--- src/rtl/logic_reduce_pkg.sv ---
// Shared encodings for the logic reduction unit: operation codes and FSM states.
package logic_reduce_pkg;

  localparam logic [1:0] OP_AND  = 2'b00;
  localparam logic [1:0] OP_OR   = 2'b01;
  localparam logic [1:0] OP_XOR  = 2'b10;
  localparam logic [1:0] OP_XNOR = 2'b11;

  typedef enum logic [1:0] {
    ST_IDLE  = 2'd0,
    ST_ACCUM = 2'd1,
    ST_HOLD  = 2'd2
  } state_e;

endpackage

--- src/rtl/logic_reduce_alu.sv ---
// Combinational fold step: combines the running accumulator with one operand.
// XNOR folds as XOR; the final inversion is applied when the result is captured.
module logic_reduce_alu
  import logic_reduce_pkg::*;
#(
  parameter int W = 8
) (
  input  logic [W-1:0] acc_i,
  input  logic [W-1:0] operand_i,
  input  logic [1:0]   op_i,
  output logic [W-1:0] fold_o
);

  // Select the bitwise gate for this fold step
  always_comb begin
    fold_o = acc_i ^ operand_i;
    case (op_i)
      OP_AND:  fold_o = acc_i & operand_i;
      OP_OR:   fold_o = acc_i | operand_i;
      default: fold_o = acc_i ^ operand_i;
    endcase
  end

endmodule

--- src/rtl/logic_reduce_unit.sv ---
// Multi-operand AND/OR/XOR/XNOR reduction over a valid/ready beat stream.
// Optional feature macro: LOGIC_REDUCE_PARITY_EN adds out_parity (XOR of out_data bits).
module logic_reduce_unit
  import logic_reduce_pkg::*;
#(
  parameter int W         = 8,
  parameter int MAX_BEATS = 16,
  localparam int CW       = $clog2(MAX_BEATS + 1)
) (
  input  logic          clk,
  input  logic          rst,
  input  logic [1:0]    op,
  input  logic          in_valid,
  output logic          in_ready,
  input  logic [W-1:0]  in_data,
  input  logic          in_last,
  output logic          out_valid,
  input  logic          out_ready,
  output logic [W-1:0]  out_data,
  output logic [CW-1:0] out_count,
`ifdef LOGIC_REDUCE_PARITY_EN
  output logic          out_parity,
`endif
  output logic          out_ovf
);

  localparam logic [CW-1:0] MAX_CNT = CW'(MAX_BEATS);

  state_e        state_q, state_d;
  logic [W-1:0]  acc_q, acc_d;
  logic [1:0]    op_q, op_d;
  logic [CW-1:0] cnt_q, cnt_d;
  logic          ovf_q, ovf_d;
  logic [W-1:0]  out_data_q, out_data_d;
  logic [W-1:0]  fold;
  logic [CW-1:0] cnt_inc;
  logic [W-1:0]  res_raw;
  logic [1:0]    res_op;
  logic [W-1:0]  res;
  logic          load_out;

  logic_reduce_alu #(.W(W)) u_alu (
    .acc_i     (acc_q),
    .operand_i (in_data),
    .op_i      (op_q),
    .fold_o    (fold)
  );

  assign cnt_inc = cnt_q + CW'(1);
  // XNOR is folded as XOR, so invert once as the result is captured
  assign res     = (res_op == OP_XNOR) ? ~res_raw : res_raw;

  // Next-state and datapath update; in_ready/out_valid depend on state only
  always_comb begin
    state_d    = state_q;
    acc_d      = acc_q;
    op_d       = op_q;
    cnt_d      = cnt_q;
    ovf_d      = ovf_q;
    res_raw    = fold;
    res_op     = op_q;
    load_out   = 1'b0;
    in_ready   = (state_q != ST_HOLD);
    out_valid  = (state_q == ST_HOLD);
    case (state_q)
      ST_IDLE: begin
        if (in_valid) begin
          acc_d   = in_data;
          op_d    = op;
          cnt_d   = CW'(1);
          ovf_d   = 1'b0;
          res_raw = in_data;
          res_op  = op;
          if (in_last) begin
            state_d  = ST_HOLD;
            load_out = 1'b1;
          end else begin
            state_d  = ST_ACCUM;
          end
        end
      end
      ST_ACCUM: begin
        if (in_valid) begin
          acc_d = fold;
          cnt_d = cnt_inc;
          // Close on in_last, or force-close when the beat budget is used up
          if (in_last || (cnt_inc == MAX_CNT)) begin
            state_d  = ST_HOLD;
            ovf_d    = ~in_last;
            load_out = 1'b1;
          end
        end
      end
      ST_HOLD: begin
        if (out_ready) begin
          state_d = ST_IDLE;
          ovf_d   = 1'b0;
        end
      end
      default: state_d = ST_IDLE;
    endcase
    out_data_d = load_out ? res : out_data_q;
  end

  // State and datapath registers; reset discards any partial frame
  always_ff @(posedge clk or posedge rst) begin
    if (rst) begin
      state_q    <= ST_IDLE;
      acc_q      <= '0;
      op_q       <= OP_AND;
      cnt_q      <= '0;
      ovf_q      <= 1'b0;
      out_data_q <= '0;
    end else begin
      state_q    <= state_d;
      acc_q      <= acc_d;
      op_q       <= op_d;
      cnt_q      <= cnt_d;
      ovf_q      <= ovf_d;
      out_data_q <= out_data_d;
    end
  end

  assign out_data  = out_data_q;
  assign out_count = cnt_q;
  assign out_ovf   = ovf_q;

`ifdef LOGIC_REDUCE_PARITY_EN
  logic par_q;

  // Parity captured together with out_data on HOLD entry
  always_ff @(posedge clk or posedge rst) begin
    if (rst)           par_q <= 1'b0;
    else if (load_out) par_q <= ^res;
  end

  assign out_parity = par_q;
`endif

endmodule

--- config.mk ---
export PLATFORM = asap7
export DESIGN_NAME = logic_reduce_unit
export DESIGN_NICKNAME = d
export VERILOG_FILES = /design/src/rtl/logic_reduce_pkg.sv /design/src/rtl/logic_reduce_alu.sv /design/src/rtl/logic_reduce_unit.sv
export SDC_FILE = /design/constraint.sdc
export NUM_CORES = 1
export LEC_CHECK = 0
export BUFFER_PORTS_ARGS = -buffer_cell BUFx2_ASAP7_75t_R
export CAP_MARGIN = 20
export CELL_PAD_IN_SITES_DETAIL_PLACEMENT = 0
export CELL_PAD_IN_SITES_GLOBAL_PLACEMENT = 1
export CORE_UTILIZATION = 47
export CORNER = WC
export DETAILED_ROUTE_END_ITERATION = 10
export PLACE_DENSITY_LB_ADDON = 0.2
export SETUP_SLACK_MARGIN = 15.0
export SYNTH_ARGS = -nofsm -noshare
export SYNTH_HDL_FRONTEND = slang
export SYNTH_HIERARCHICAL = 1
export SYNTH_MINIMUM_KEEP_SIZE = 0
export SYNTH_SLANG_ARGS = --single-unit
--- constraint.sdc ---
# times in ps, capacitances in fF
create_clock -name clk -period 880 [get_ports clk]
set_clock_uncertainty 20 [all_clocks]
set_input_delay 176 -clock clk [delete_from_list [all_inputs] [get_ports clk]]
set_output_delay 176 -clock clk [all_outputs]
set_load 0.5 [all_outputs]
--- asap7_excerpts/config.mk ---
# Some lines of asap7/config.mk
# The design's config.mk overrides what is set with ?=.
export DONT_USE_CELLS          = *x1p*_ASAP7* *xp*_ASAP7*
export DONT_USE_CELLS          += SDF* ICG*
export PLACE_DENSITY ?= 0.60
export MIN_ROUTING_LAYER       ?= M2
export MIN_CLK_ROUTING_LAYER   ?= M4
export MAX_ROUTING_LAYER       ?= M7
--- asap7_excerpts/tech.lef ---
# Some lines of asap7/lef/asap7_tech_1x_201209.lef
LAYER M1
  TYPE ROUTING ;
  DIRECTION VERTICAL ;
  PITCH 0.036 ;
  WIDTH 0.018 ;
END M1
LAYER M2
  TYPE ROUTING ;
  DIRECTION HORIZONTAL ;
  WIDTH 0.018 ;
  PITCH 0.045 0.036 ;
END M2
LAYER M3
  TYPE ROUTING ;
  DIRECTION VERTICAL ;
  PITCH 0.036 ;
  WIDTH 0.018 ;
END M3
LAYER M4
  TYPE ROUTING ;
  DIRECTION HORIZONTAL ;
  PITCH 0.048 ;
  WIDTH 0.024 ;
END M4
LAYER M5
  TYPE ROUTING ;
  DIRECTION VERTICAL ;
  PITCH 0.048 ;
  WIDTH 0.024 ;
END M5
LAYER M6
  TYPE ROUTING ;
  DIRECTION HORIZONTAL ;
  PITCH 0.064 ;
  WIDTH 0.032 ;
END M6
LAYER M7
  TYPE ROUTING ;
  DIRECTION VERTICAL ;
  PITCH 0.064 ;
  WIDTH 0.032 ;
  TYPE ROUTING ;
  DIRECTION VERTICAL ;
END M7
# Some lines of asap7/lef/asap7sc7p5t_28_R_1x_220121a.lef
SITE asap7sc7p5t
  CLASS CORE ;
  SIZE 0.054 BY 0.270 ;
END asap7sc7p5t
--- asap7_excerpts/setRC.tcl ---
# Some lines of asap7/setRC.tcl
# kohm/um and fF/um, for estimates until the routed wires are extracted.
set_layer_rc -layer M2 -resistance 4.62311E-02 -capacitance 1.84542E-01
set_layer_rc -layer M3 -resistance 3.63251E-02 -capacitance 1.53955E-01
set_layer_rc -layer M4 -resistance 2.03083E-02 -capacitance 1.89434E-01
set_layer_rc -layer M5 -resistance 1.93005E-02 -capacitance 1.71593E-01
set_layer_rc -layer M6 -resistance 1.18619E-02 -capacitance 1.76146E-01
set_layer_rc -layer M7 -resistance 1.25311E-02 -capacitance 1.47030E-01
set_wire_rc -signal -resistance 3.23151E-02 -capacitance 1.73323E-01
set_wire_rc -clock -resistance 5.13971E-02 -capacitance 1.44549E-01
--- asap7_excerpts/cells.lib ---
/* Parts of the Liberty data used for synthesis and timing (excerpt, values as in the source).
   Cells: for some kinds of gate, the type with the most total area after synthesis of run 1. It
   also covers part of the worst setup path after synthesis of run 1. Delay tables are given for
   some arcs of that path, cut to the rows and columns near its slews and loads. All files have the
   units and conditions of the first. Everything else is left out. */
/* asap7/lib/NLDM/asap7sc7p5t_AO_RVT_SS_nldm_211120.lib.gz */
library (asap7sc7p5t_AO_RVT_SS_nldm_211120) {
  delay_model : table_lookup;
  capacitive_load_unit (1,ff);
  leakage_power_unit : "1pW";
  time_unit : "1ps";
  voltage_unit : "1V";
  nom_temperature : 100;
  nom_voltage : 0.63;
  operating_conditions (PVT_0P63V_100C) {
    process : 1;
    temperature : 100;
    voltage : 0.63;
  }
  cell (AOI21x1_ASAP7_75t_R) {
    area : 0.11664;
    leakage_power () {
      value : 1808.77;
    }
    pin (Y) {
      direction : output;
      function : "(!A1 * !B) + (!A2 * !B)";
    }
    pin (A1) {
      direction : input;
      capacitance : 1.02945;
    }
    pin (A2) {
      direction : input;
      capacitance : 0.885352;
    }
    pin (B) {
      direction : input;
      capacitance : 1.06635;
    }
  }
}
/* asap7/lib/NLDM/asap7sc7p5t_INVBUF_RVT_SS_nldm_220122.lib.gz */
library (asap7sc7p5t_INVBUF_RVT_SS_nldm_211120) {
  lu_table_template (delay_template_7x7_x1) {
    variable_1 : input_net_transition;
    variable_2 : total_output_net_capacitance;
  }
  cell (BUFx2_ASAP7_75t_R) {
    area : 0.0729;
    pin (Y) {
      direction : output;
      function : "A";
      timing () {
        related_pin : "A";
        timing_sense : positive_unate;
        timing_type : combinational;
        cell_rise (delay_template_7x7_x1) {
          index_1 ("20, 40");
          index_2 ("1.44, 2.88, 5.76, 11.52");
          values ( \
            "29.897, 35.1704, 44.8399, 63.53", \
            "36.702, 41.9959, 51.6744, 70.2806" \
          );
        }
      }
    }
    pin (A) {
      direction : input;
      capacitance : 0.5065;
    }
  }
  cell (INVx1_ASAP7_75t_R) {
    area : 0.04374;
    leakage_power () {
      value : 707.158;
    }
    pin (Y) {
      direction : output;
      function : "!A";
      timing () {
        related_pin : "A";
        timing_sense : negative_unate;
        timing_type : combinational;
        cell_fall (delay_template_7x7_x1) {
          index_1 ("40, 80");
          index_2 ("0.72, 1.44, 2.88");
          values ( \
            "17.9629, 23.5335, 31.9242", \
            "24.2246, 32.2549, 44.0278" \
          );
        }
      }
    }
    pin (A) {
      direction : input;
      capacitance : 0.578766;
    }
  }
}
/* asap7/lib/NLDM/asap7sc7p5t_OA_RVT_SS_nldm_211120.lib.gz */
library (asap7sc7p5t_OA_RVT_SS_nldm_211120) {
  lu_table_template (delay_template_7x7_x1) {
    variable_1 : input_net_transition;
    variable_2 : total_output_net_capacitance;
  }
  cell (OA211x2_ASAP7_75t_R) {
    area : 0.11664;
    pin (Y) {
      direction : output;
      function : "(A1 * B * C) + (A2 * B * C)";
      timing () {
        related_pin : "A2";
        timing_sense : positive_unate;
        timing_type : combinational;
        cell_fall (delay_template_7x7_x1) {
          index_1 ("10, 20, 40");
          index_2 ("1.44, 2.88");
          values ( \
            "50.0065, 56.1222", \
            "52.4528, 58.554", \
            "58.2497, 64.3504" \
          );
        }
      }
    }
    pin (A1) {
      direction : input;
      capacitance : 0.452518;
    }
    pin (A2) {
      direction : input;
      capacitance : 0.481403;
    }
    pin (B) {
      direction : input;
      capacitance : 0.364942;
    }
    pin (C) {
      direction : input;
      capacitance : 0.375156;
    }
  }
  cell (OAI21x1_ASAP7_75t_R) {
    area : 0.11664;
    leakage_power () {
      value : 1909.21;
    }
    pin (Y) {
      direction : output;
      function : "(!A1 * !A2) + (!B)";
    }
    pin (A1) {
      direction : input;
      capacitance : 1.02824;
    }
    pin (A2) {
      direction : input;
      capacitance : 0.874367;
    }
    pin (B) {
      direction : input;
      capacitance : 1.16756;
    }
  }
}
/* asap7/lib/NLDM/asap7sc7p5t_SEQ_RVT_SS_nldm_220123.lib */
library (asap7sc7p5t_SEQ_RVT_SS_nldm_220123) {
  cell (DFFASRHQNx1_ASAP7_75t_R) {
    area : 0.37908;
    leakage_power () {
      value : 4004.39;
    }
    pin (QN) {
      direction : output;
      function : "IQN";
    }
    pin (CLK) {
      direction : input;
      capacitance : 0.433982;
    }
    pin (D) {
      direction : input;
      capacitance : 0.527811;
    }
    pin (RESETN) {
      direction : input;
      capacitance : 0.704025;
    }
    pin (SETN) {
      direction : input;
      capacitance : 1.02641;
    }
    ff (IQN,IQNN) {
      clear : "!SETN";
      clocked_on : "CLK";
      next_state : "!D";
      preset : "!RESETN";
    }
  }
}
/* asap7/lib/NLDM/asap7sc7p5t_SIMPLE_RVT_SS_nldm_211120.lib.gz */
library (asap7sc7p5t_SIMPLE_RVT_SS_nldm_211120) {
  lu_table_template (delay_template_7x7_x1) {
    variable_1 : input_net_transition;
    variable_2 : total_output_net_capacitance;
  }
  cell (NAND2x1_ASAP7_75t_R) {
    area : 0.08748;
    leakage_power () {
      value : 1019.9;
    }
    pin (Y) {
      direction : output;
      function : "(!A) + (!B)";
    }
    pin (A) {
      direction : input;
      capacitance : 0.924899;
    }
    pin (B) {
      direction : input;
      capacitance : 0.924444;
    }
  }
  cell (OR3x1_ASAP7_75t_R) {
    area : 0.08748;
    pin (Y) {
      direction : output;
      function : "(A) + (B) + (C)";
      timing () {
        related_pin : "C";
        timing_sense : positive_unate;
        timing_type : combinational;
        cell_fall (delay_template_7x7_x1) {
          index_1 ("10, 20");
          index_2 ("0.72, 1.44, 2.88");
          values ( \
            "44.2832, 49.8127, 58.8612", \
            "46.2898, 51.8108, 60.8392" \
          );
        }
      }
    }
    pin (A) {
      direction : input;
      capacitance : 0.549179;
    }
    pin (B) {
      direction : input;
      capacitance : 0.510903;
    }
    pin (C) {
      direction : input;
      capacitance : 0.511424;
    }
  }
}
# The excerpt's cells in the synthesized netlist of run 1
[synth_cells_by_type] lib_cell="DFFASRHQNx1" count=26 total_area_um2=9.856
[synth_cells_by_type] lib_cell="OAI21x1" count=20 total_area_um2=2.333
[synth_cells_by_type] lib_cell="AOI21x1" count=17 total_area_um2=1.983
[synth_cells_by_type] lib_cell="NAND2x1" count=20 total_area_um2=1.750
[synth_cells_by_type] lib_cell="INVx1" count=38 total_area_um2=1.662
[synth_cells_by_type] lib_cell="OR3x1" count=15 total_area_um2=1.312
[synth_cells_by_type] lib_cell="OA211x2" count=10 total_area_um2=1.166
[synth_cells_by_type] lib_cell="BUFx2" count=10 total_area_um2=0.729
[synth_cells_by_type] lib_cell="types not in the excerpt (14)" count=76 total_area_um2=8.515
[synth_cells_by_type] lib_cell="all cells" count=232 total_area_um2=29.306

# Slew, load and delay along the worst setup path after synthesis of run 1
# OpenSTA, ideal clock, no wires.
[synth_path_start] path_type="register to register" launch_clock_arrival_ps=0.0
[synth_arcs] lib_cell="DFFASRHQNx1" pins="CLK to QN" edge_in_out="rise to rise" in_slew_ps=0.0 output_load_fF=0.51 arc_delay_ps=71.2
[synth_arcs] lib_cell="BUFx2" pins="A to Y" edge_in_out="rise to rise" in_slew_ps=26.5 output_load_fF=4.35 arc_delay_ps=42.3
[synth_arcs] lib_cell="BUFx2" pins="A to Y" edge_in_out="rise to rise" in_slew_ps=36.7 output_load_fF=9.35 arc_delay_ps=62.2
[synth_arcs] lib_cell="INVx1" pins="A to Y" edge_in_out="rise to fall" in_slew_ps=71.5 output_load_fF=2.14 arc_delay_ps=35.8
[synth_arcs] lib_cell="BUFx6f" pins="A to Y" edge_in_out="fall to fall" in_slew_ps=38.2 output_load_fF=6.40 arc_delay_ps=39.1
[synth_arcs] lib_cell="OA21x2" pins="A2 to Y" edge_in_out="fall to fall" in_slew_ps=18.6 output_load_fF=0.48 arc_delay_ps=36.3
[synth_arcs] lib_cell="OA211x2" pins="A2 to Y" edge_in_out="fall to fall" in_slew_ps=13.4 output_load_fF=1.12 arc_delay_ps=49.5
[synth_arcs] lib_cell="BUFx6f" pins="A to Y" edge_in_out="fall to fall" in_slew_ps=22.9 output_load_fF=2.26 arc_delay_ps=29.1
[synth_arcs] lib_cell="OR3x1" pins="C to Y" edge_in_out="fall to fall" in_slew_ps=11.3 output_load_fF=0.88 arc_delay_ps=45.8
[synth_arcs] lib_cell="AOI21x1" pins="A2 to Y" edge_in_out="fall to rise" in_slew_ps=21.8 output_load_fF=0.53 arc_delay_ps=17.9
[synth_arcs] lib_cell="AO21x1" pins="B to Y" edge_in_out="rise to rise" in_slew_ps=25.8 output_load_fF=0.54 arc_delay_ps=25.4
[synth_arcs] lib_cell="OA21x2" pins="A2 to Y" edge_in_out="rise to rise" in_slew_ps=15.7 output_load_fF=0.53 arc_delay_ps=29.3
[synth_capture] t_arrival_ps=483.8 t_required_ps=826.0 setup_slack_ps=342.2

==> impl.org, run 1 <==
** Routing
- Summed over all nets, wire length on M3 after detailed routing comes to approximately 240 um.
- Residual DRC count :: 0
- For this block, wires on M2 add up to 203 um.
- For this block, the initial DRC count from the detailed router was 25.
- Average via count per standard cell :: just over 6
- After detailed routing, the M4 layer carries ~40 um of wire.
- DRT Pass-1 Iters :: 4
- Total number of vias :: 2022
- The detail route stage leaves a number of antenna-violating nets equal to 0.
- After detailed routing, the total wire length is 493 um.
- Dividing the detail-routed wire length by the instance count gives about 1.5 um.

** Timing
- The worst path uses 75.9% of the clock period.
- Worst Hold Margin :: a little under 60 ps
- Setup repair after global routing left no endpoint under its margin.
- Count of pins over their slew limit :: 0
- Summed negative setup slack over all endpoints :: 0 ps
- Worst relative slew slack :: 22.4%
- Post-route worst setup slack :: 212 ps
- Final count of hold timing violations :: 0
- The worst path needs 668 ps of the cycle, external delays included.
- Setup Viol. Count Final :: 0
- Derived from the worst setup path, the maximum achievable clock frequency is between 1 and 1.5 GHz.
- At the pin with the least slew margin, the transition time is ~250 ps.

** Layout
- Summing all multi-input logic gate instances after layout gives 16.3 um2.
- Footprint of the flip-flops and latches :: ~9.9 um2
- The finished layout holds between 300 and 400 standard cells, fillers aside.
- The filler cells instantiated in the layout total around 370.
- N_diodes :: 0
- Final net count :: 294
- Area grow syn2layout :: 13.2%
- Cells with a size suffix above 1 make up a little over a quarter of the layout.

** Clocking
- CTS tree :: built
- The tree is rooted in a BUFx2_ASAP7_75t_R.
- The number of clock buffers added by TritonCTS is 3.
- Count of H-tree levels built during CTS :: 1
- Worst skew pair latency :: between 70 and 80 ps
- The clock drives 26 sinks.
- # resized after CTS :: 0
- Once the clock tree was built, the setup fixing pass inserted 0 buffers.
- Buffers inserted to repair hold after CTS numbered 0.
- In this run the deepest clock path goes through 2 buffers.
- Clock-pin slew of the registers on the worst-case setup and hold paths :: between 60 and 70 ps

** Die
- The die covers approximately 100 um2.
- Core ar. :: between 50 and 60 um2
- Die H :: just under 10 um
- During I/O placement, the number of pins put on the boundary was 31.
- Measured along the x axis, the die boundary spans between 9 and 10 um.
- Row generation in the floorplan step produced 28 rows.
- Once the floorplan was initialized, standard cells occupied about 50% of the core.

** Setup path
- Reg-to-Reg End :: out_data[5]
- Type of the worst setup path :: reg -> reg
- For the worst setup path, the data arrival time is roughly 700 ps.
- The worst setup path is launched from a register.
- The worst setup path is captured at a register.
- Data required time of the worst path :: between 900 and 1000 ps
- For the worst flop-to-flop path, the logic depth is 7.
- Tracing the worst setup path back leads to its startpoint at op_q[1].
- In this run the worst path has a maximum fanout of 17.
- The critical path goes through INVx1 -> NOR2x1 -> AOI211x1 -> OR3x1 -> AOI21x1 -> AO21x1 -> OA21x2.
- Across all register-to-register paths, the minimum setup slack is roughly 210 ps.
- In this design, the stage delay of the slowest critical-path cell is a little under 200 ps.
- The slowest stage of the critical path belongs to the cell DFFASRHQNx1_ASAP7_75t_R.
- The worst register-to-register path begins at op_q[1].

** GRT
- Global routing used between 6 and 7% of the available tracks.
- Via count of the first global-routing pass :: approximately 1.9k
- Global routing consumed, on the M4 layer, between 1.5 and 2% of the routing resources.
- GRT busiest layer :: M2
- In the global route stage, M2 resource usage came out at approximately 15%.
- Pin count of the biggest net entering global routing :: 27
- The first global-routing pass estimated 841 um of wire.
- GR Layer Usage M3 :: a little over an eighth
- The total overflow left after global routing is 0.

** Logic synthesis
- After synthesis the netlist holds a flip-flop and latch count of 26.
- For this run, the leading register cell type out of synthesis is DFFASRHQNx1_ASAP7_75t_R.
- Synthesis instantiated 22 different standard cells from the library.
- Cells after synthesis :: 232
- A synthesized cell averages approximately 0.13 um2.
- The mapped netlist covers around 30 um2.
- The Yosys step of the flow raised 33 warnings.
- After synthesis, flip-flops and latches occupy between 30 and 40% of the total area.
- Share of synthesized registers carrying an async set or reset :: 100%

** Place
- Inst Count DP :: 330
- Worst slack at placement :: roughly 220 ps
- Once detailed placement completed, the half-perimeter wirelength came to about 380 um.
- RePlAce Congestion :: around 0.53
- Port Buffers :: 30

** Pwr
- Dividing total power by cell area gives a power density of 3330 nW/um2.
- IR analysis of the VDD net gives a maximum drop of a little under 800 uV.
- Combinational logic burns about half of the power.
- Internal power of the cells :: around 0.000066 W
- The clock network burns under 10% of the power.
- Net switching is 40.4% of the power.
- Net switching power :: ~0.000045 W
- Leak :: between 200 and 300 nW
- Per report_power, the sequential group accounts for about two fifths of the total.

** Worst hold path
- For hold timing, the worst endpoint is out_count[4].
- Type of the tightest min-delay check :: reg -> reg
- Worst hold start :: out_count[4]
- Cell depth of the worst hold path :: 1

** Status
- Outcome :: complete, no violations

** Job
- Max-cap violations :: 0
-- through the flow --
step	total power, W	instance area [um2]	utilization (%)
after floorplan	0.0000929	30.4	-
after global placement	0.000101	33.0	55.7
after detailed placement	0.000102	33.0	55.7
after CTS	0.000112	33.2	56.0
after global routing	0.000117	33.2	56.0
final	0.000111	33.2	56.0
-- worst max path at each step --
stage                  end  cells after the start
2_1_floorplan  out_data[6]                     11
3_3_place_gp   out_data[4]                      7
3_5_place_dp   out_data[4]                      7
4_1_cts        out_data[0]                      7
5_1_grt        out_data[0]                      7
6_report       out_data[5]                      7
-- synthesized netlist by cell type, types with 10 or more instances --
cell / number / share of area [%]
DFFASRHQNx1_ASAP7_75t_R: 26 / 34
OR3x1_ASAP7_75t_R: 15 / 4.5
AO21x1_ASAP7_75t_R: 12 / 3.6
AOI21x1_ASAP7_75t_R: 17 / 6.8
INVx1_ASAP7_75t_R: 38 / 5.7
AND3x1_ASAP7_75t_R: 10 / 3.0
OAI21x1_ASAP7_75t_R: 20 / 8.0
NAND2x1_ASAP7_75t_R: 20 / 6.0
BUFx2_ASAP7_75t_R: 10 / 2.5
OA21x2_ASAP7_75t_R: 12 / 4.2
OA211x2_ASAP7_75t_R: 10 / 4.0
-- layout by cell type (no fill, tap or decap) --
master | synthesis | layout
INVx1_ASAP7_75t_R | 38 | 38
BUFx2_ASAP7_75t_R | 10 | 36
DFFASRHQNx1_ASAP7_75t_R | 26 | 26
TIEHIx1_ASAP7_75t_R | 1 | 26
NAND2x1_ASAP7_75t_R | 20 | 20
OAI21x1_ASAP7_75t_R | 20 | 20
AOI21x1_ASAP7_75t_R | 17 | 17
OR3x1_ASAP7_75t_R | 15 | 15
AO21x1_ASAP7_75t_R | 12 | 12
OA21x2_ASAP7_75t_R | 12 | 12
AND3x1_ASAP7_75t_R | 10 | 10
OA211x2_ASAP7_75t_R | 10 | 10
XNOR2x2_ASAP7_75t_R | 9 | 9
NOR2x1_ASAP7_75t_R | 9 | 9
AOI211x1_ASAP7_75t_R | 7 | 7
AND2x2_ASAP7_75t_R | 5 | 5
OR4x1_ASAP7_75t_R | 2 | 2
OA31x2_ASAP7_75t_R | 1 | 1
OR2x2_ASAP7_75t_R | 1 | 1
NAND3x1_ASAP7_75t_R | 1 | 1
-- state kept, by name, summed over array words and instances (netlist names) --
register	flops
acc_q	8
op_q	2
out_count	5
out_data	8
out_ovf	1
state_q	2
-- per-layer routing --
metal  part of all wire [%]  vias up
M5                      3.0        0
M1                        -      832
M6                        0        0
M3                       48       84
M7                        0        -
M2                       41     1085
M4                      7.9       21
-- cells by family (layout without fill, tap and decap cells) --
group	count (synthesis)	in the layout	share of synthesized area, %
buf+inv	54	74	10.7
simple gates	63	63	19.2
xor+xnor	9	9	4.93
compound gates	79	79	31.4
other cells	1	26	0.149
flops	26	26	33.6
-- worst max-delay path, delay by kind of cell (launching register included) --
kind | cells | cell delay [ps]
simple gates | 2 | 149
flops | 1 | 198
compound gates | 4 | 149
buf+inv | 1 | 123
-- power by group through the flow --
| stage | combinational [W] | clock, W | sequential [W] |
|---|---|---|---|
| final | 0.0000555 | 0.0000105 | 0.0000446 |
| after CTS | 0.0000561 | 0.0000109 | 0.0000447 |
| after floorplan | 0.0000515 | 0 | 0.0000414 |
| after global placement | 0.0000556 | 0 | 0.0000454 |
| after detailed placement | 0.0000560 | 0 | 0.0000455 |
| after global routing | 0.0000594 | 0.0000118 | 0.0000455 |
-- cell type report --
cell class	count	share of cell area (%)
Clock buffer	3	0.659
Sequential cell	26	29.7
Timing Repair Buffer	33	7.25
Tap cell	56	4.92
Inverter	38	5.01
Multi-Input combinational cell	151	49.0
Tie cell	26	3.43
Note: power is estimated with default switching activity, not from simulation.
==> inputs of run 2 (changes only) <==
--- a/config.mk
+++ b/config.mk
@@ -9,7 +9,7 @@
 export CAP_MARGIN = 20
 export CELL_PAD_IN_SITES_DETAIL_PLACEMENT = 0
 export CELL_PAD_IN_SITES_GLOBAL_PLACEMENT = 1
-export CORE_UTILIZATION = 47
+export CORE_UTILIZATION = 46
 export CORNER = WC
 export DETAILED_ROUTE_END_ITERATION = 10
 export PLACE_DENSITY_LB_ADDON = 0.2
==> constraint.sdc (replaced) <==
# times in ps, capacitances in fF
create_clock -name clk -period 650 [get_ports clk]
set_clock_uncertainty 20 [all_clocks]
set_input_delay 130 -clock clk [delete_from_list [all_inputs] [get_ports clk]]
set_output_delay 130 -clock clk [all_outputs]
set_load 0.5 [all_outputs]
==> impl.org, run 2 (synthesis gave the netlist of run 1 again) <==
** Routing
- The number of iterations in the first detailed-routing pass was 3 (-1).
- The routed via count divided by cell count came to 6.20 (+2.2%).
- WL final :: 537 um (+8.9%)
- Drt initial violations :: 20 (-20%)
- The routed length on M4 is 37 um (-5.1%).
- The vias after detailed routing is 2097 (+3.7%).
- The M3 wire length is 261 um (+11%).
- Residual DRC count :: 0 (unchanged)
- The per-cell routed wire length was 1.59 um (+7.3%).
- M2 WL :: 223 um (+9.9%)
- The count of antenna-violating nets left after detailed routing came to 0 (unchanged).

** Clocking
- The clock sink count was 26 (unchanged).
- Clock Path Buffers :: 2 (unchanged)
- CTS tree :: built
- # resized after CTS :: 0 (unchanged)
- The worst-skew pair later-pin latency is 76 ps (+3 ps).
- Clock-pin slew of the registers on the worst-case setup and hold paths :: 71 ps (+5 ps)
- Root cell of the clock tree :: BUFx2_ASAP7_75t_R
- Count of H-tree levels built during CTS :: 1 (unchanged)
- Setup Fix Bufs, Post-CTS :: 0 (unchanged)
- Number of clock buffers inserted by TritonCTS :: 3 (unchanged)
- The number of buffers added to fix hold violations after cts is 0 (unchanged).

** Setup path
- Type of the worst setup path :: reg -> out
- Sort of element at the end of the critical path :: primary output
- The worst path buffer plus inverter count was 3 (+2).
- Top delay family on crit path :: flip-flops
- The worst stage delay on the critical path is 135 ps (-63 ps).
- Most used cell along the critical path :: BUFx2_ASAP7_75t_R
- The endpoint identified for the worst register-to-register timing path is out_data[1].
- The slack of the worst reg-to-reg path was 164 ps (-49 ps).
- In this run the critical register-to-register path is launched from op_q[1].
- The highest fanout seen on the critical path is 21 (+4).
- The cell depth of the worst flop-to-flop path was 7 (unchanged).
- Highest-delay cell along the critical path :: DFFASRHQNx1_ASAP7_75t_R
- Data required time of the worst path :: 500 ps (-409 ps)
- Critical Path Source :: state_q[0]
- Critical Path, Cell by Cell :: BUFx2 -> AND2x2 -> INVx1 -> BUFx2
- The worst setup path is launched from a register.
- Arrival time at the worst endpoint :: 398 ps (-298 ps)

** Timing
- The measured slew at the worst slew-check pin is 252 ps (+3.60 ps).
- The number of endpoints failing setup at the final stage was 0 (unchanged).
- Worst Hold Margin :: 55.3 ps (-3.34 ps)
- The number of max-slew violations in the final report came to 0 (unchanged).
- Final count of hold timing violations :: 0 (unchanged)
- Derived from the worst setup path, the maximum achievable clock frequency is about 1.8 GHz.
- Setup repair after global routing left no endpoint under its margin.
- Subtracting the final worst setup slack from the clock period gives around 550 ps.
- The worst max-slew margin expressed relative to the limit was 21.2% (-1.1 points).
- The setup TNS after final layout is 0 ps (unchanged).
- Dividing the final minimum period by the clock period gives 84.3%.

** Die
- The horizontal die dimension was 9.98 um (+0.86%).
- Core ar. :: 62.2 um2 (+5.0%)
- FP Rows :: 29 (+3.6%)
- The total I/O pin count was 31 (unchanged).
- The starting utilization of the core area came to 47.1% (-2.4 points).
- DIE AREA :: 99.6 um2 (+1.7%)
- Die H :: 9.98 um (+0.86%)

** Layout
- The count of antenna diodes in the layout came to 0 (unchanged).
- Most frequent cells in the layout :: 38 x INVx1_ASAP7_75t_R, 38 x BUFx2_ASAP7_75t_R, 26 x DFFASRHQNx1_ASAP7_75t_R, 26 x TIEHIx1_ASAP7_75t_R
- Area of the multi-input gates :: 16.3 um2 (unchanged)
- Number of fill cells in the layout :: 367 (-0.54%)
- The share of the core filled with cells was 53.8% (-2.2 points).
- Footprint of the flip-flops and latches :: 9.86 um2 (unchanged)
- Compared with the post-synthesis result, the final layout area differs by 14.1%.
- The count of nets after finishing was 296 (+0.68%).
- Fraction of layout cells with a size suffix above 1 :: 27.5% (+0.79 points)

** GRT
- The total routing usage reported by global routing came to 6.80% (+0.29 points).
- Via count of the first global-routing pass :: 1877 (-0.48%)
- Global-route wire length before repair :: 870 um (+3.4%)
- The total congestion overflow is 0 (unchanged).
- The pin count of the biggest net entering global routing is 27 (unchanged).

** Job
- The count of max-cap constraint violations came to 0 (unchanged).

** Pwr
- Power, Total :: 0.000152 W (+38%)
- Sw Share :: 40.8% (+0.45 points)
- Sequential power share :: 37.0% (-3.3 points)
- The power per cell area came to 4550 nW/um2 (+37%).
- Part of the power in combinational logic :: 52.7% (+2.5 points)
- The total internal power came to 0.0000898 W (+37%).
- The maximum VDD drop came to 1070 uV (+36%).
- The power share of the clock group was 10.3% (+0.8 points).
- Leak :: 284 nW (+1.0%)
- The switching component of the power came to 0.0000622 W (+39%).

** Place
- The final weighted congestion in routability-driven placement came to 0.533 (about the same).
- The sum of net half-perimeters after detailed placement is 398 um (+5.2%).
- Port Buffers :: 30 (unchanged)

** Worst hold path
- Cell depth of the worst hold path :: 3 (+2)
- Hold endpoint :: state_q[1]
- Type of the tightest min-delay check :: in -> reg
- The startpoint identified for the worst hold timing path is out_ready.

** Status
- Outcome :: complete, no violations
[run 2: cell count changes in the layout (fill, tap and decap cells not counted)]
cell / change
INVx3_ASAP7_75t_R: +1
BUFx2_ASAP7_75t_R: +2
[run 2: area by class of cell]
class / instances / share of cell area [%]
Clock buffer: 3 / 0.654
Multi-Input combinational cell: 151 / 48.6
Timing Repair Buffer: 35 / 7.63
Inverter: 38 / 4.97
Tie cell: 26 / 3.40
Clock inverter: 1 / 0.218
Tap cell: 58 / 5.06
Sequential cell: 26 / 29.5
[run 2: routing by layer]
metal	global-route usage, %	up-vias	part of all wire [%]
M3	14.1	94	49
M6	0	0	0
M1	-	837	-
M2	15.4	1144	42
M7	0	-	0
M4	1.68	22	6.9
M5	1.67	0	2.8
[run 2: metrics by stage]
step,setup WS (ps),instances,instance area [um2]
final,102,338,33.4
after global routing,82.1,338,33.4
after CTS,99.7,338,33.4
after detailed placement,169,334,33.2
after global placement,175,334,33.2
after floorplan,112,257,30.4
[run 2: worst max path at each step]
stage | endpoint | slack (ps) | cells after the start
3_5_place_dp | out_data[2] | 169 | 7
2_1_floorplan | out_data[6] | 112 | 11
4_1_cts | in_ready | 100 | 4
6_report | in_ready | 102 | 4
3_3_place_gp | out_data[2] | 175 | 7
5_1_grt | in_ready | 82 | 4
[run 2: worst reg2reg max path, stage delays in order, from the launching register on]
cell,delay [ps]
DFFASRHQNx1_ASAP7_75t_R,101
INVx1_ASAP7_75t_R,59
NOR2x1_ASAP7_75t_R,79
AOI211x1_ASAP7_75t_R,65
OR3x1_ASAP7_75t_R,57
AOI21x1_ASAP7_75t_R,19
AO21x1_ASAP7_75t_R,32
OA21x2_ASAP7_75t_R,32
[run 2: power groups by stage]
stage | clock network, W | registers [W] | logic [W]
global route | 0.0000173 | 0.0000572 | 0.0000857
finish | 0.0000157 | 0.0000563 | 0.0000803
global placement | 0 | 0.0000575 | 0.0000803
detailed placement | 0 | 0.0000575 | 0.0000808
CTS | 0.0000163 | 0.0000564 | 0.0000810
floorplan | 0 | 0.0000561 | 0.0000697
==> inputs of run 3 (changes only) <==
==> constraint.sdc (replaced) <==
# times in ps, capacitances in fF
create_clock -name clk -period 535 [get_ports clk]
set_clock_uncertainty 20 [all_clocks]
set_input_delay 107 -clock clk [delete_from_list [all_inputs] [get_ports clk]]
set_output_delay 107 -clock clk [all_outputs]
set_load 0.5 [all_outputs]
==> impl.org, run 3 (synthesis gave the netlist of run 1 again) <==
** Status
- The run finished with clean final reports.

** Routing
- The number of iterations in the first detailed-routing pass was 3 (unchanged).
- WL/cell :: 1.49 um (-6.1%)
- The routed via count divided by cell count came to 6.03 (-2.8%).
- Total number of vias :: 2044 (-2.5%)
- The count of antenna-violating nets left after detailed routing came to 0 (unchanged).
- The detailed-route DRC error count came to 0 (unchanged).
- The DRC violation total after the first TritonRoute iteration came to 55 (+180%).
- WL final :: 506 um (-5.8%)

** Clocking
- The number of buffers added to fix hold violations after cts is 0 (unchanged).
- Clock-pin slew of the registers on the worst-case setup and hold paths :: 68 ps (-2 ps)
- The clock sink count is 26 (unchanged).
- Root cell of the clock tree :: BUFx2_ASAP7_75t_R
- Number of clock buffers inserted by TritonCTS :: 3 (unchanged)
- TritonCTS built the clock tree.
- # resized after CTS :: 0 (unchanged)
- Clock Path Buffers :: 2 (unchanged)
- The total number of H-tree levels came to 1 (unchanged).
- The setup fix buffers added after clock tree synthesis is 0 (unchanged).
- Worst skew pair latency :: 75 ps (about the same)

** GRT
- The total congestion overflow was 0 (unchanged).
- The pin count of the biggest net entering global routing came to 27 (unchanged).
- Global-route wire length before repair :: 859 um (-1.3%)
- The number of global-route vias before repair was 1931 (+2.9%).
- Aggregate global-route resource usage :: 6.60% (-0.20 points)

** Pwr
- Worst VDD drop :: 1190 uV (+11%)
- The power per cell area is 5470 nW/um2 (+20%).
- Leak :: 285 nW (+0.44%)

** Place
- Inst Count DP :: 336 (+0.60%)
- RePlAce Congestion :: 0.531 (-0.24%)
- Post-place instance area :: 33.3 um2 (+0.44%)
- The number of buffers inserted by port buffering is 30 (unchanged).
- The sum of net half-perimeters after detailed placement was 393 um (-1.3%).

** Setup path
- The arrival time reported for the critical path endpoint came to 515 ps (+117 ps).
- Data required time of the worst path :: 567 ps (+67 ps)
- Type of the worst setup path :: reg -> reg
- STA classifies the critical path endpoint as a register.
- The highest fanout seen on the critical path came to 12 (-43%).
- Highest-delay cell along the critical path :: DFFASRHQNx1_ASAP7_75t_R
- STA classifies the critical path startpoint as a register.
- Top delay family on crit path :: compound AO/OA/AOI/OAI gates
- The worst path buffer plus inverter count is 1 (-2).
- The worst stage delay on the critical path came to 102 ps (-34 ps).
- Critical Path, Cell by Cell :: INVx1 -> NOR2x1 -> AOI211x1 -> OR3x1 -> AOI21x1 -> AO21x1 -> OA21x2

** Die
- The total I/O pin count was 31 (unchanged).
- Die H :: 9.98 um (unchanged)
- The horizontal die dimension was 9.98 um (unchanged).
- The placeable core region came to 62.2 um2 (unchanged).
- DIE AREA :: 99.6 um2 (unchanged)
- The starting utilization of the core area came to 47.1% (unchanged).
- FP Rows :: 29 (unchanged)

** Timing
- The worst max-slew margin expressed relative to the limit was 45.8% (+25 points).
- The setup TNS after final layout was 0 ps (unchanged).
- The number of max-slew violations in the final report was 0 (unchanged).
- Final count of hold timing violations :: 0 (unchanged)
- Of the available clock period, the critical path in the final layout requires 90.3%.
- Setup repair after global routing left no endpoint under its margin.
- Worst Hold Margin :: 32.5 ps (-22.8 ps)
- The measured slew at the worst slew-check pin came to 173 ps (-78.6 ps).
- Maximum clock rate :: roughly 2.1 GHz
- Subtracting the final worst setup slack from the clock period gives slightly below 500 ps.
- The number of endpoints failing setup at the final stage is 0 (unchanged).

** Layout
- The count of nets after finishing is 298 (+0.68%).
- The library cell used most frequently in the layout, excluding fill and tap cells, is BUFx2_ASAP7_75t_R.
- Compared with the post-synthesis result, the final layout area differs by 14.4%.
- The final-layout fill cell count was 356 (-3.0%).
- The final instance area was 33.5 um2 (+0.22%).
- The final non-filler cell total is 339 (+0.30%).
- Area of the multi-input gates :: 16.3 um2 (unchanged)
- N_diodes :: 0 (unchanged)
- Fraction of layout cells with a size suffix above 1 :: 27.8% (+0.26 points)
- Leaving out fill and tap cells, the most frequent cells in the layout are 40 x BUFx2_ASAP7_75t_R, 38 x INVx1_ASAP7_75t_R, 26 x DFFASRHQNx1_ASAP7_75t_R, 26 x TIEHIx1_ASAP7_75t_R.
- Footprint of the flip-flops and latches :: 9.86 um2 (unchanged)

** Job
- Max-cap violations :: 0 (unchanged)

** Worst hold path
- The worst hold path belongs to the class in -> reg.
[run 3: cell count changes in the layout (fill, tap and decap cells not counted)]
| cell | delta |
|---|---|
| BUFx2_ASAP7_75t_R | +2 |
| INVx3_ASAP7_75t_R | -1 |
[run 3: worst paths after layout]
check                                   from            to  slack, ps  cells after the start
max in group asynchronous                rst      acc_q[6]        384                      3
min in group asynchronous                rst  out_count[4]         65                      3
worst max-delay path                 op_q[1]   out_data[4]         52                      7
worst min-delay path               out_ready    state_q[1]         33                      3
worst min register to register  out_count[4]  out_count[4]         60                      1
worst max register to register       op_q[1]   out_data[4]         52                      7
[run 3: power by group]
group / switching [W] / internal, W / total, W
Clock: 0.0000134 / 0.00000457 / 0.0000179
Combinational: 0.0000508 / 0.0000463 / 0.0000973
Sequential: 0.0000106 / 0.0000576 / 0.0000682
[run 3: layout make-up]
| class | instances | area share (%) |
|---|---|---|
| tap | 58 | 5.05 |
| inverter | 38 | 4.96 |
| multi-input combinational | 151 | 48.5 |
| sequential | 26 | 29.4 |
| timing repair buffer | 37 | 8.05 |
| tie | 26 | 3.39 |
| clock buffer | 3 | 0.652 |
[run 3: per-layer routing]
metal / GRT usage (%) / routed length (um) / vias up
M1: - / - / 840
M2: 15.5 / 205 / 1104
M3: 13.0 / 242 / 74
M4: 1.36 / 36 / 26
M5: 2.19 / 20 / 0
M6: 0 / 0 / 0
M7: 0 / 0 / -
[run 3: worst reg2reg max path: stages (launching register included)]
cell	delay [ps]
DFFASRHQNx1_ASAP7_75t_R	102
INVx1_ASAP7_75t_R	59
NOR2x1_ASAP7_75t_R	76
AOI211x1_ASAP7_75t_R	66
OR3x1_ASAP7_75t_R	58
AOI21x1_ASAP7_75t_R	19
AO21x1_ASAP7_75t_R	30
OA21x2_ASAP7_75t_R	31
[run 3: stage by stage]
stage                     worst slack, ps  total power, W  util [%]
after floorplan                      15.2        0.000153         -
final                                52.1        0.000183      53.9
after global placement               64.6        0.000167      53.6
after global routing                 28.8        0.000193      53.9
after CTS                            49.2        0.000185      53.9
after detailed placement             60.3        0.000168      53.6
